--- src/rtl/tt_mux_seq.sv ---
// Sequenced project mux: break-before-make switching between NUM_PROJ project wrappers.
// Optional MUX_OW_REG_EN registers the routed output word (one extra cycle of latency).

module tt_mux_seq_slot #(
    parameter int IW_W = 18,
    parameter int OW_W = 24
) (
    input  logic            ena_i,
    input  logic            route_i,
    input  logic [IW_W-1:0] iw_i,
    input  logic [OW_W-1:0] ow_i,
    output logic [IW_W-1:0] iw_o,
    output logic [OW_W-1:0] ow_o
);
    assign iw_o = ena_i   ? iw_i : '0;
    assign ow_o = route_i ? ow_i : '0;
endmodule

module tt_mux_seq #(
    parameter int NUM_PROJ      = 8,
    parameter int ADDR_W        = 5,
    parameter int IW_W          = 18,
    parameter int OW_W          = 24,
    parameter int GUARD_CYCLES  = 2,
    parameter int SETTLE_CYCLES = 3
) (
    input  logic                     clk_i,
    input  logic                     rst_i,
    input  logic                     ena_i,
    input  logic [ADDR_W-1:0]        addr_i,
    input  logic [IW_W-1:0]          iw_i,
    input  logic [NUM_PROJ*OW_W-1:0] proj_ow_i,
    output logic [NUM_PROJ-1:0]      proj_ena_o,
    output logic [NUM_PROJ*IW_W-1:0] proj_iw_o,
    output logic [OW_W-1:0]          ow_o,
    output logic                     busy_o,
    output logic                     err_o
);
    localparam int CNT_MAX = (GUARD_CYCLES > SETTLE_CYCLES) ? GUARD_CYCLES : SETTLE_CYCLES;
    localparam int CNT_W   = (CNT_MAX > 0) ? $clog2(CNT_MAX + 1) : 1;
    localparam logic [CNT_W-1:0] GUARD_C  = CNT_W'(GUARD_CYCLES);
    localparam logic [CNT_W-1:0] SETTLE_C = CNT_W'(SETTLE_CYCLES);

    typedef enum logic [1:0] {S_IDLE, S_ON, S_ACTIVE, S_OFF} state_t;

    typedef struct packed {
        logic              vld;
        logic [ADDR_W-1:0] idx;
    } req_t;

    req_t               req_q;
    logic               err_q;
    state_t             state_q;
    logic [ADDR_W-1:0]  cur_q;
    logic [CNT_W-1:0]   cnt_q;
    logic [NUM_PROJ-1:0] proj_ena_q;

    logic addr_ok;
    logic req_hit;

    assign addr_ok = ({1'b0, addr_i} < (ADDR_W+1)'(NUM_PROJ));
    assign req_hit = req_q.vld && (req_q.idx == cur_q);

    function automatic logic [NUM_PROJ-1:0] onehot(input logic [ADDR_W-1:0] idx);
        logic [NUM_PROJ-1:0] oh;
        oh = '0;
        for (int k = 0; k < NUM_PROJ; k++) begin
            oh[k] = (idx == ADDR_W'(k));
        end
        return oh;
    endfunction

    // Out-of-range requests collapse to "none" so the FSM only ever sees legal slots.
    always_ff @(posedge clk_i or posedge rst_i) begin
        if (rst_i) begin
            req_q <= '0;
            err_q <= 1'b0;
        end else begin
            req_q.vld <= ena_i && addr_ok;
            req_q.idx <= (ena_i && addr_ok) ? addr_i : '0;
            err_q     <= ena_i && !addr_ok;
        end
    end

    // Enables are loaded alongside the state transition so they track the next state.
    always_ff @(posedge clk_i or posedge rst_i) begin
        if (rst_i) begin
            state_q    <= S_IDLE;
            cur_q      <= '0;
            cnt_q      <= '0;
            proj_ena_q <= '0;
        end else begin
            case (state_q)
                S_IDLE: begin
                    if (req_q.vld) begin
                        cur_q      <= req_q.idx;
                        cnt_q      <= SETTLE_C;
                        state_q    <= S_ON;
                        proj_ena_q <= onehot(req_q.idx);
                    end
                end
                S_ON: begin
                    if (!req_hit) begin
                        cnt_q      <= GUARD_C;
                        state_q    <= S_OFF;
                        proj_ena_q <= '0;
                    end else if (cnt_q == '0) begin
                        state_q <= S_ACTIVE;
                    end else begin
                        cnt_q <= cnt_q - 1'b1;
                    end
                end
                S_ACTIVE: begin
                    if (!req_hit) begin
                        cnt_q      <= GUARD_C;
                        state_q    <= S_OFF;
                        proj_ena_q <= '0;
                    end
                end
                S_OFF: begin
                    if (cnt_q != '0) begin
                        cnt_q <= cnt_q - 1'b1;
                    end else if (req_q.vld) begin
                        cur_q      <= req_q.idx;
                        cnt_q      <= SETTLE_C;
                        state_q    <= S_ON;
                        proj_ena_q <= onehot(req_q.idx);
                    end else begin
                        state_q <= S_IDLE;
                    end
                end
                default: begin
                    state_q    <= S_IDLE;
                    proj_ena_q <= '0;
                end
            endcase
        end
    end

    logic [NUM_PROJ-1:0]           route;
    logic [NUM_PROJ-1:0][OW_W-1:0] proj_ow_a;
    logic [NUM_PROJ-1:0][OW_W-1:0] slot_ow;
    logic [NUM_PROJ-1:0][IW_W-1:0] slot_iw;
    logic [OW_W-1:0]               ow_mux;

    assign proj_ow_a = proj_ow_i;
    assign route     = (state_q == S_ACTIVE) ? proj_ena_q : '0;

    for (genvar k = 0; k < NUM_PROJ; k++) begin : g_slot
        tt_mux_seq_slot #(
            .IW_W (IW_W),
            .OW_W (OW_W)
        ) u_slot (
            .ena_i   (proj_ena_q[k]),
            .route_i (route[k]),
            .iw_i    (iw_i),
            .ow_i    (proj_ow_a[k]),
            .iw_o    (slot_iw[k]),
            .ow_o    (slot_ow[k])
        );
    end

    // At most one route bit is set, so an OR across slots is the mux.
    always_comb begin
        ow_mux = '0;
        for (int k = 0; k < NUM_PROJ; k++) begin
            ow_mux = ow_mux | slot_ow[k];
        end
    end

`ifdef MUX_OW_REG_EN
    logic [OW_W-1:0] ow_q;

    always_ff @(posedge clk_i or posedge rst_i) begin
        if (rst_i) begin
            ow_q <= '0;
        end else begin
            ow_q <= ow_mux;
        end
    end

    assign ow_o = ow_q;
`else
    assign ow_o = ow_mux;
`endif

    assign proj_ena_o = proj_ena_q;
    assign proj_iw_o  = slot_iw;
    assign busy_o     = (state_q == S_ON) || (state_q == S_OFF);
    assign err_o      = err_q;

endmodule

--- config.mk ---
export PLATFORM = asap7
export DESIGN_NAME = tt_mux_seq
export DESIGN_NICKNAME = d
export VERILOG_FILES = /design/src/rtl/tt_mux_seq.sv
export SDC_FILE = /design/constraint.sdc
export NUM_CORES = 1
export LEC_CHECK = 0
export BUFFER_PORTS_ARGS = -buffer_cell BUFx3_ASAP7_75t_R
export CORE_ASPECT_RATIO = 1.4
export CORE_MARGIN = 3
export CORE_UTILIZATION = 35
export CORNER = BC
export CTS_BUF_LIST = BUFx8_ASAP7_75t_R BUFx16f_ASAP7_75t_R
export CTS_CLUSTER_SIZE = 20
export DETAILED_ROUTE_END_ITERATION = 10
export PLACE_DENSITY_LB_ADDON = 0.15
export RECOVER_POWER = 100
export SETUP_SLACK_MARGIN = 5.0
export SKIP_LAST_GASP = 1
export SLEW_MARGIN = 20
export SYNTH_ARGS = -nofsm -noshare
export SYNTH_HDL_FRONTEND = slang
export SYNTH_HIERARCHICAL = 1
export SYNTH_MINIMUM_KEEP_SIZE = 0
export SYNTH_SLANG_ARGS = --single-unit
--- constraint.sdc ---
# times in ps, capacitances in fF
create_clock -name clk_i -period 410 [get_ports clk_i]
set_input_delay 123 -clock clk_i [delete_from_list [all_inputs] [get_ports clk_i]]
set_output_delay 123 -clock clk_i [all_outputs]
set_load 1 [all_outputs]
* Word-level counts from Yosys, hierarchy flattened
Cells that the tools add are included.
** Storage, ports and cells
- Bits in registers :: 24
- Bits of input ports :: 218
- Output and inout bits :: 178
- Logic and storage cells :: 86
** Operators by class
- $add $sub $neg :: 1
- $lt $le $gt $ge :: 1
- Equal/unequal tests :: 17
- Multiplexer cells :: 38
- Bitwise operators :: 7
- Reductions and logical operators :: 15
** Operators by type and width (number)
- two-way mux 24 bit :: 8
- bitwise OR 24 bit :: 7
- two-way mux 18 bit :: 8
- two-way mux 8 bit :: 4
- one-hot mux 8 bit (3 select lines) :: 1
- equality test 5 x 3 -> 1 bit (second input constant) :: 4
- two-way mux 2 bit :: 10
- one-hot mux 2 bit (4 select lines) :: 2
- two-way mux 5 bit :: 3
- equality test 5 x 2 -> 1 bit (second input constant) :: 2
- one-hot mux 5 bit (2 select lines) :: 1
- != test 2 bit (second input constant) :: 4
- != test 3 bit (second input constant) :: 2
- AND reduction 2 bit :: 3
- equality test 5 x 1 -> 1 bit (second input constant) :: 1
- equality test 5 bit :: 1
- zero test 5 bit :: 1
- < comparator 5 x 4 -> 1 bit (second input constant) :: 1
- equality test 2 bit (second input constant) :: 2
- zero test 2 bit :: 2
- AND reduction 4 bit :: 1
- nonzero test 2 bit :: 2
- logical AND 1 bit :: 3
- equality test 2 x 1 -> 1 bit (second input constant) :: 1
- other kinds (5) :: 5

* Longest topological paths before layout
Gate-level depths: netlist of the first run.
- Depth after elaboration :: 10
- Gate-level depth with buffers :: 7
- Mapped depth without buffers :: 5

* Modules after synthesis
Netlist of the first run, hierarchy kept.
** By module, submodules not included
- tt_mux_seq_slot :: times used 8, cells an instance 45, area an instance 4.695 um^2, sequential area each 0.000 um^2
- tt_mux_seq :: times used 1, cells an instance 149, area an instance 20.004 um^2, sequential area each 7.582 um^2

* Worst setup path before layout of the first run
No wires, ideal clock.
- Path type :: register -> output
- Start :: register state_q[1]
- End :: output ow_o[10]
- Data arrival time :: 214.6 ps
- Data required time :: 287.0 ps
- Path slack :: 72.4 ps
- Cell stages (with the launch flop) :: 8
- Buffers on the path :: 2
- Cell sequence :: DFFASRHQNx1 -> INVx1 -> BUFx2 -> AND3x1 -> BUFx3 -> AND2x2 -> OR4x1 -> OR5x1
** RTL lines
- from (decl) :: RTL line 53 : state_t state_q;
- from (signal assigned) :: RTL line 88 : state_q <= S_IDLE;
- from (signal assigned) :: RTL line 98 : state_q <= S_ON;
- from (signal assigned) :: RTL line 105 : state_q <= S_OFF;
- to (decl) :: RTL line 35 : output logic [OW_W-1:0] ow_o,

==> results.md, run 1 <==
- Most numerous cell in the Yosys netlist: AND2x2
- Clock Latency Late Sink: 34 ps
- Vias: 6350
- Yosys warnings: 40
- Core ar.: 160.4 um^2
- Clk root buf: BUFx8
- Initial DRC count: 121
- Synth-to-Final Area Change: 59.68%
- CP Launch Type: flip-flop
- GRT Util Overall: 10.23%
- Routed vias/inst: 6.189
- RSZ-0062 raised after global routing: false
- Iteration count of the initial detailed-routing pass: 3
- Total congestion overflow: 0
- Post-synthesis xor/xnor area fraction: 1.140%
- Vias in the first global route: 6274
- FF+latch count, synth: 20
- Largest family of logic cells by synthesized area: simple AND/OR/NAND/NOR gates
- First-pass GRT wire length: 4366 um
- H-Tree Depth: 1
- Power Dens Cells: 4496 mW/mm^2
- Combinational share of power: 65.6%
- Setup crit end kind: output port
- Run status: finished, final reports clean
- Die height: 21.17 um
- CTS max path bufs: 2
- Clock transition at the registers of the reported paths: 11 ps
- Synth top area cells: AND2x2 40%, AND2x4 20%, DFFASRHQNx1 13%
- Worst vdd ir: 2037 uV
- Main flop type after synthesis: DFFASRHQNx1
- Register share of total power: 21.1%
- Pwr Total: 413.3 uW
- Yosys cell types: 24
- Final Util: 57.31%
- Hold Fails Final Rpt: 0
- Leakage power: 77.33 nW
- Min cycle time layout: 396.2 ps
- Avg Inst Size Synth: 0.1131 um^2
- Post-synthesis compound-gate area fraction: 4.914%
- Area share of the largest cell type after synthesis: 40.12%
- Detailed Place HPWL: 2864 um
- Pint: 261.8 uW
- Postcts setup bufs: 0
- Max_slew headroom: 61.90%
- Post-synthesis sequential area ratio: 13.17%
- Starting Density: 35.89%
- Site Rows: 55
- Port bufs: 395
- Critical path class: flip-flop to output port
- Share of cells above drive strength 1: 84.17%
- N_diodes: 0
- Die width: 16.84 um
- Clk pwr share: 13.3%
- Max_cap viols: 0
- Worst hold path type: flip-flop to flip-flop
- Max Clock Skew: 1.560 ps
- Post-Route WL: 3224 um
- Post-route ant nets: 0
- P_sw: 151.4 uW
- GP Congestion: 0.5700
- Final cycle utilization of the critical path: 96.64%
- Setup TNS: 0 ps
- Pin count of the biggest net entering global routing: 21
- Worst EP required: 287 ps
- Hold_buf cts: 0
- Fillers: 1013
- I/O pin count: 396
- WL per Instance: 3.142 um
- Num CTS Buffers: 3
- Adder-cell area share of the yosys netlist: 0%
- TritonCTS clock tree: done
- Net Sw Frac: 36.63%
- Post-CTS sizing: 0
- Arrival time at the worst endpoint: 273 ps
- Final setup viols: 0
- Synth cell count leaders: 264 x AND2x2, 80 x AND2x4, 26 x OR4x1
- Total clock sinks: 20
- Simple-Gate Fraction of Synth Area: 72.44%
- Ys async rst share: 100.0%
- Slew @ Worst Pin: 121.9 ps
- Die area: 356.5 um^2
- Nets@finish: 1136
- Max Freq: 2524 MHz
- Post-Synthesis Cells: 509
- Maximum fanout along the worst path: 18
- Synthesized area: 57.56 um^2
- Leading area contributor after synthesis: AND2x2
- Drt drc: 0
- Max Slew Vio Count: 0
-- layout by cell type, fill, tap and decap left out, drive strengths merged --
| cell | count |
|---|---|
| AND2 | 344 |
| NAND2 | 2 |
| AO21 | 4 |
| AO32 | 9 |
| AND3 | 11 |
| AOI21 | 4 |
| OR5 | 24 |
| NOR2 | 2 |
| OA21 | 5 |
| TIEHI | 20 |
| OR3 | 2 |
| AO221 | 2 |
| XOR2 | 4 |
| INV | 20 |
| DFFASRHQN | 20 |
| AOI22 | 1 |
| OR4 | 26 |
| BUF | 416 |
-- worst paths after layout --
| kind | start | end | slack (ps) | cells after the start |
|---|---|---|---|---|
| setup / recovery | state_q[0] | ow_o[16] | 14 | 6 |
| hold reg to reg | cur_q[0] | cur_q[0] | 52 | 2 |
| max in group asynchronous | rst_i | proj_ena_o[6] | 272 | 2 |
| hold / removal | cur_q[0] | cur_q[0] | 52 | 2 |
| min in group asynchronous | rst_i | err_o | 117 | 2 |
| setup reg to reg | state_q[0] | proj_ena_o[1] | 210 | 5 |
-- worst max-delay path, cell delays in order, from the launching register on --
cell	delay, ps
DFFASRHQNx1	50
BUFx2	32
AND3x1	48
AND2x2	31
OR4x1	25
OR5x1	34
BUFx3	15
-- power groups by stage --
stage                     clock network [mW]  logic (mW)  registers (mW)
final                                 0.0552       0.271          0.0872
after floorplan                            0       0.163          0.0881
after global placement                     0       0.277          0.0879
after CTS                             0.0558       0.282          0.0872
after detailed placement                   0       0.282          0.0885
after global routing                  0.0576       0.282          0.0880
-- per-layer routing --
layer	routed length, um	part of all wire, %	global-route usage [%]
M2	867	27	15.73
M3	1191	37	16.65
M6	0	0	0
M7	0	0	0
M5	522	16	9.377
M4	642	20	9.895
-- metrics by stage --
| stage | std cells | hold WS [ps] | instance area (um^2) | worst slack, ps |
|---|---|---|---|---|
| after floorplan | 528 | 48.87 | 58.39 | 72.37 |
| after global placement | 1023 | 49.71 | 93.91 | 50.50 |
| after detailed placement | 1023 | 51.63 | 93.91 | 47.25 |
| after CTS | 1026 | 51.91 | 94.43 | 9.557 |
| after global routing | 1026 | 52.93 | 91.91 | 4.416 |
| final | 1026 | 51.59 | 91.91 | 13.79 |
-- flip-flops by register name (all words and copies together), names as in the netlist --
name and count:
proj_ena_o 8, req_q 4, cur_q 3, cnt_q 2
state_q 2, err_o 1
-- layout make-up --
cell class	count	area [um^2]	share of cell area, %
Timing Repair Buffer	413	33.64	36.60
Tie cell	20	0.8748	0.9518
Tap cell	110	3.208	3.490
Sequential cell	20	7.582	8.249
Clock buffer	3	0.5249	0.5711
Inverter	20	0.8748	0.9518
Multi-Input combinational cell	440	45.21	49.19
-- cells by family after synthesis --
logic type / count (synthesis)
flip-flops: 20
buffers and inverters: 48
other: 1
AND/OR/NAND/NOR: 411
AO/OA/AOI/OAI: 25
XOR/XNOR: 4
(Power assumes the default switching activity.)
==> run 2, diff against run 1 <==
--- a/config.mk
+++ b/config.mk
@@ -8,16 +8,16 @@
 export BUFFER_PORTS_ARGS = -buffer_cell BUFx3_ASAP7_75t_R
 export CORE_ASPECT_RATIO = 1.4
 export CORE_MARGIN = 3
-export CORE_UTILIZATION = 35
+export CORE_UTILIZATION = 41
 export CORNER = BC
 export CTS_BUF_LIST = BUFx8_ASAP7_75t_R BUFx16f_ASAP7_75t_R
 export CTS_CLUSTER_SIZE = 20
 export DETAILED_ROUTE_END_ITERATION = 10
+export HOLD_SLACK_MARGIN = 5.0
 export PLACE_DENSITY_LB_ADDON = 0.15
 export RECOVER_POWER = 100
 export SETUP_SLACK_MARGIN = 5.0
 export SKIP_LAST_GASP = 1
-export SLEW_MARGIN = 20
 export SYNTH_ARGS = -nofsm -noshare
 export SYNTH_HDL_FRONTEND = slang
 export SYNTH_HIERARCHICAL = 1
==> run 2 against run 1 <==
  * Combinational power about the same
  * Sequential share of layout area about the same
  * Utilization up 9.4 points
  * Non-clock buffer count unchanged
  * Register-to-register slack worse by 6 ps
  * Via count up 1.6%
  * Critical endpoint unchanged
  * Sequential power up 2%
==> results.md, run 2 (synthesis results as in run 1) <==
- Leading cell type in the layout, fill and taps excluded: AND2x2
- Worst Hold Path EP: cur_q[0]
- RSZ-0062 raised after global routing: false
- Routed vias/inst: 6.330 (+2.3%)
- Iteration count of the initial detailed-routing pass: 4 (+1)
- Max_slew headroom: 61.54% (-0.36 points)
- Total clock sinks: 20 (unchanged)
- Buf/Inv on CP: 2 (unchanged)
- I/O pin count: 396 (unchanged)
- Min cycle time layout: 394.0 ps (-2.205 ps)
- Max Clock Skew: 1.330 ps (-0.2295 ps)
- Final Util: 66.70% (+9.4 points)
- Hold Fails Final Rpt: 0 (unchanged)
- Post-route ant nets: 0 (unchanged)
- Arrival time at the worst endpoint: 271 ps (-2 ps)
- Detailed Place HPWL: 2856 um (-0.28%)
- Reg2reg setup slack: 204 ps (-6 ps)
- Worst EP required: 287 ps (about the same)
- H-Tree Depth: 1 (unchanged)
- Leakage power: 77.40 nW (about the same)
- Site Rows: 51 (-7.3%)
- Worst Hold Launch: cur_q[0]
- Reg2reg path depth: 5 (unchanged)
- Max Slew Vio Count: 0 (unchanged)
- CP top delay family: simple AND/OR/NAND/NOR gates
- Fillers: 912 (-10%)
- First-pass GRT wire length: 4356 um (-0.23%)
- Setup TNS: 0 ps (unchanged)
- Vias: 6450 (+1.6%)
- TritonCTS clock tree: done
- Synth-to-Final Area Change: 59.40%
- Crit Reg-Reg Endpoint: proj_ena_o[6]
- N_diodes: 0 (unchanged)
- Most frequent cells in the layout: 264 x AND2x2, 242 x BUFx3, 171 x BUFx2
- Hold_buf cts: 0 (unchanged)
- WL per Instance: 3.140 um (about the same)
- Placed instance area: 93.62 um^2 (-0.31%)
- Hold_ws: 50.64 ps (-0.9584 ps)
- Vias in the first global route: 6145 (-2.1%)
- Port bufs: 395 (unchanged)
- Worst vdd ir: 2326 uV (+14%)
- Max_cap viols: 0 (unchanged)
- Pin count of the biggest net entering global routing: 21 (unchanged)
- GRT Util Overall: 11.29% (+1.1 points)
- Slowest-stage cell, CP: AND3x1
- Worst hold path type: flip-flop to flip-flop
- Number of flip-flops in the largest register: 8 (unchanged)
- RR Startpoint: state_q[0]
- Core ar.: 137.6 um^2 (-14%)
- Post-Route WL: 3200 um (-0.74%)
- Nets@finish: 1136 (unchanged)
- Critical path class: flip-flop to output port
- Pwr Total: 418.1 uW (+1.2%)
- Critical Path, Cell by Cell: INVx1 > AND3x1 > AND2x2 > OR4x1 > OR5x1 > BUFx3
- Initial DRC count: 95 (-21%)
- Setup crit end kind: output port
- Final setup viols: 0 (unchanged)
- Post-CTS sizing: 0 (unchanged)
- Slew @ Worst Pin: 123.1 ps (+1.150 ps)
- Clock transition at the registers of the reported paths: 12 ps (about the same)
- CP Launch Type: flip-flop
- Clock Latency Late Sink: 34 ps (about the same)
- Postcts setup bufs: 0 (unchanged)
- GP Congestion: 0.5849 (+2.6%)
- Worst path max stage delay: 51 ps (about the same)
- CTS max path bufs: 2 (unchanged)
- Max Freq: 2538 MHz (+0.56%)
- Design area: 91.75 um^2 (-0.17%)
- Die area: 320.6 um^2 (-10%)
- Clk root buf: BUFx8
- Die height: 20.02 um (-5.4%)
- Share of cells above drive strength 1: 84.19% (about the same)
- Total congestion overflow: 0 (unchanged)
- Final cycle utilization of the critical path: 96.10% (-0.54 points)
- Die width: 16.01 um (-4.9%)
- Power Dens Cells: 4557 mW/mm^2 (+1.3%)
- Hold Path Depth: 2 (unchanged)
- Num CTS Buffers: 3 (unchanged)
- Starting Density: 41.84% (+6.0 points)
- Drt drc: 0 (unchanged)
- Run status: finished, final reports clean
- Maximum fanout along the worst path: 18 (unchanged)
==> run 2: cell count changes in the layout (fill, tap and decap cells not counted), sizes merged <==
cell  before  now
INV       20   21
==> run 2: worst register-to-register path: cells and delay by family (launching register included) <==
family,cells,stage delay [ps]
buf+inv,1,33
flops,1,57
compound gates,3,78
simple gates,1,25
==> run 2: layer usage <==
layer | GRT usage (%) | vias to the layer above | routed length (um)
M7 | 0 | - | 0
M6 | 0 | 0 | 0
M5 | 9.776 | 0 | 490
M4 | 10.79 | 245 | 584
M3 | 19.41 | 580 | 1264
M2 | 16.77 | 3168 | 861
M1 | - | 2457 | -
==> run 2: worst max-delay path by stage <==
stage | from | end | slack [ps] | cells after the start
floorplan | state_q[1] | ow_o[10] | 72 | 7
global placement | state_q[1] | ow_o[23] | 51 | 6
global route | state_q[1] | ow_o[13] | 6 | 6
CTS | state_q[0] | ow_o[16] | 11 | 6
finish | state_q[1] | ow_o[16] | 16 | 6
detailed placement | state_q[1] | ow_o[5] | 49 | 6
==> run 2: area by class of cell <==
type                    count  area [um^2]  area share (%)
clock buffers               3       0.5249          0.5721
clock inverters             1      0.07290         0.07945
inverters                  20       0.8748          0.9534
multi-input cells         440        45.21           49.28
flip-flops and latches     20        7.582           8.263
well taps                 102        2.974           3.242
tie cells                  20       0.8748          0.9534
repair buffers            413        33.64           36.66
==> run 2: power by group <==
group          switching, mW  total [mW]  internal, mW
Clock                 0.0248      0.0593        0.0344
Sequential            0.0130      0.0889        0.0759
Combinational          0.116       0.270         0.154
==> run 2: metrics by stage <==
stage          setup slack (ps)  std cells
2_1_floorplan             72.37        528
3_3_place_gp              51.05       1015
3_5_place_dp              49.01       1015
4_1_cts                   11.08       1019
5_1_grt                   6.010       1019
6_report                  15.99       1019
==> run 3, diff against run 2 <==
--- a/config.mk
+++ b/config.mk
@@ -5,14 +5,15 @@
 export SDC_FILE = /design/constraint.sdc
 export NUM_CORES = 1
 export LEC_CHECK = 0
-export BUFFER_PORTS_ARGS = -buffer_cell BUFx3_ASAP7_75t_R
+export ABC_AREA = 1
 export CORE_ASPECT_RATIO = 1.4
 export CORE_MARGIN = 3
-export CORE_UTILIZATION = 41
+export CORE_UTILIZATION = 50
 export CORNER = BC
 export CTS_BUF_LIST = BUFx8_ASAP7_75t_R BUFx16f_ASAP7_75t_R
 export CTS_CLUSTER_SIZE = 20
 export DETAILED_ROUTE_END_ITERATION = 10
+export DONT_BUFFER_PORTS = 1
 export HOLD_SLACK_MARGIN = 5.0
 export PLACE_DENSITY_LB_ADDON = 0.15
 export RECOVER_POWER = 100
==> run 3 against run 2 <==
  * Setup slack worse by 1.3 ps
  * Maximum frequency is 0.34% lower
  * Die area decreased by 9.7%
  * Count of clock-buffer cells in the layout is the same
  * Worst hold slack lost 12 ps
  * First-iteration DRC count rose by 3.2%
  * Sequential cell count is the same
  * Combinational power rose by 16%
  * Final area is 38% lower
  * Clock power up 1%
  * Via count is 24% lower
  * Critical path type unchanged
  * Largest cell class unchanged
  * Highest routed layer unchanged
==> results.md, run 3 <==
- Run status: finished, final reports clean
- Power Dens Cells: 8301 mW/mm^2 (+82%)
- CP Launch Type: flip-flop
- Worst EP required: 287 ps (about the same)
- H-Tree Depth: 1 (unchanged)
- Number of flip-flops in the largest register: 8 (unchanged)
- GRT Util Overall: 10.59% (-0.69 points)
- Die width: 15.27 um (-4.7%)
- Iteration count of the initial detailed-routing pass: 4 (unchanged)
- Min cycle time layout: 395.3 ps (+1.335 ps)
- Clock transition at the registers of the reported paths: 13 ps (about the same)
- Drt drc: 0 (unchanged)
- TritonCTS clock tree: done
- Ys async rst share: 100.0% (unchanged)
- RSZ-0062 raised after global routing: false
- Port bufs: 0 (-100%)
- Core ar.: 117.2 um^2 (-15%)
- Hold_ws: 38.22 ps (-12.42 ps)
- Clk root buf: BUFx8
- Synth cell count leaders: 262 x AND2x2, 80 x AND2x4, 25 x OR4x1
- WL per Instance: 4.356 um (+39%)
- Maximum fanout along the worst path: 16 (-2)
- Worst Hold Launch: proj_ena_o[3]
- I/O pin count: 396 (unchanged)
- Most frequent cells in the layout: 342 x AND2x2, 25 x OR4x1, 24 x INVx1, 24 x OR5x1
- CTS max path bufs: 2 (unchanged)
- Detailed Place HPWL: 2491 um (-13%)
- Main flop type after synthesis: DFFASRHQNx1
- Die area: 289.6 um^2 (-9.7%)
- Reg2reg setup slack: 124 ps (-80 ps)
- First-pass GRT wire length: 3630 um (-17%)
- Setup crit end kind: output port
- Max_cap viols: 0 (unchanged)
- Post-Route WL: 2792 um (-13%)
- Fillers: 740 (-19%)
- GP Congestion: 0.5863 (+0.24%)
- Worst Hold Path EP: proj_ena_o[3]
- Initial DRC count: 98 (+3.2%)
- Leakage power: 45.05 nW (-42%)
- Nets@finish: 766 (-33%)
- Max_slew headroom: 56.02% (-5.5 points)
- Max Freq: 2529 MHz (-0.34%)
- Post-synthesis sequential area ratio: 12.61% (-0.56 points)
- Most numerous cell in the Yosys netlist: AND2x2
- Setup TNS: 0 ps (unchanged)
- Reg2reg path depth: 8 (+3)
- Max Slew Vio Count: 0 (unchanged)
- Clock Latency Late Sink: 34 ps (about the same)
- Die height: 18.97 um (-5.2%)
- Arrival time at the worst endpoint: 272 ps (about the same)
- Yosys warnings: 40 (unchanged)
- Yosys cell types: 25 (+4.2%)
- Avg Inst Size Synth: 0.1119 um^2 (-1.0%)
- Multi-input logic area: 42.62 um^2 (-5.7%)
- Hold_buf cts: 0 (unchanged)
- Post-CTS sizing: 0 (unchanged)
- Total congestion overflow: 0 (unchanged)
- Vias in the first global route: 4807 (-22%)
- Synthesized area: 60.11 um^2 (+4.4%)
- Slew @ Worst Pin: 140.7 ps (+17.67 ps)
- Area share of the largest cell type after synthesis: 38.13% (-2.0 points)
- FF+latch count, synth: 20 (unchanged)
- Final cycle utilization of the critical path: 96.43% (+0.33 points)
- Site Rows: 47 (-7.8%)
- Vias: 4904 (-24%)
- Pin count of the biggest net entering global routing: 25 (+19%)
- RR Startpoint: state_q[0]
- N_diodes: 0 (unchanged)
- Share of cells above drive strength 1: 67.64% (-17 points)
- Worst vdd ir: 2954 uV (+27%)
- Hold Path Depth: 1 (-1)
- Routed vias/inst: 7.651 (+21%)
- Total clock sinks: 20 (unchanged)
- Post-route ant nets: 0 (unchanged)
- Critical path class: flip-flop to output port
- Leading cell type in the layout, fill and taps excluded: AND2x2
- Worst hold path type: flip-flop to flip-flop
- Num CTS Buffers: 3 (unchanged)
- Synth top area cells: AND2x2 38%, AND2x4 19%, DFFASRHQNx1 13%
- Crit Reg-Reg Endpoint: proj_ena_o[0]
- Starting Density: 51.30% (+9.5 points)
- Final setup viols: 0 (unchanged)
- Hold Fails Final Rpt: 0 (unchanged)
- Register area: 7.582 um^2 (unchanged)
- Postcts setup bufs: 0 (unchanged)
- Leading area contributor after synthesis: AND2x2
- Max Clock Skew: 1.806 ps (+0.4756 ps)
- Synth-to-Final Area Change: -5.893%
- Post-Synthesis Cells: 537 (+5.5%)
[run 3: power breakdown]
group / internal, mW / switching [mW] / leakage (nW) / total, mW
Clock: 0.0345 / 0.0255 / 0.506 / 0.0600
Combinational: 0.129 / 0.184 / 42.4 / 0.313
Sequential: 0.0751 / 0.0210 / 2.12 / 0.0961
[run 3: worst max-delay path by stage]
stage	start	to	slack [ps]	cells after the start
2_1_floorplan	state_q[1]	ow_o[10]	92	6
3_3_place_gp	state_q[1]	ow_o[5]	51	5
3_5_place_dp	state_q[1]	ow_o[12]	45	5
4_1_cts	state_q[1]	ow_o[5]	7	5
5_1_grt	state_q[1]	ow_o[23]	6	6
6_report	state_q[1]	ow_o[23]	15	6
[run 3: kinds of logic (layout without fill, tap and decap cells)]
kind of cell / count (synthesis) / in the layout / synth area share [%]
compound gates: 24 / 24 / 4.536
buf+inv: 52 / 43 / 8.440
simple gates: 438 / 438 / 73.81
xor+xnor: 2 / 2 / 0.5336
flops: 20 / 20 / 12.61
other cells: 1 / 20 / 0.07276
[run 3: cell type report]
class	instances	share of cell area, %
clock buffers	3	0.9278
multi-input cells	464	75.33
tie cells	20	1.546
repair buffers	13	1.753
clock inverters	1	0.1289
flip-flops and latches	20	13.40
well taps	94	4.845
inverters	26	2.062
[run 3: per-stage QoR]
stage               setup WS, ps  instances  power, mW  utilization, %  instance area (um^2)
detailed placement         45.29        637     0.4468           52.05                 60.99
global placement           51.16        637     0.4429           52.05                 60.99
global route               5.731        641     0.4904           48.28                 56.57
CTS                        7.058        641     0.5069           52.56                 61.59
finish                     14.66        641     0.4696           48.28                 56.57
floorplan                  92.40        556     0.4352               -                 60.94
[run 3: per-layer routing]
layer,up-vias,routed length (um),track usage (%)
M1,1725,-,-
M2,2390,763,14.93
M3,559,1014,17.05
M4,230,564,11.57
M5,0,450,10.23
M6,0,0,0
M7,-,0,0
[run 3: critical path, stage by stage, from the launching register on]
cell         delay, ps
DFFASRHQNx1         57
INVx1               29
AND3x1              32
BUFx2               35
AND2x2              23
OR4x1               24
OR5x1               32
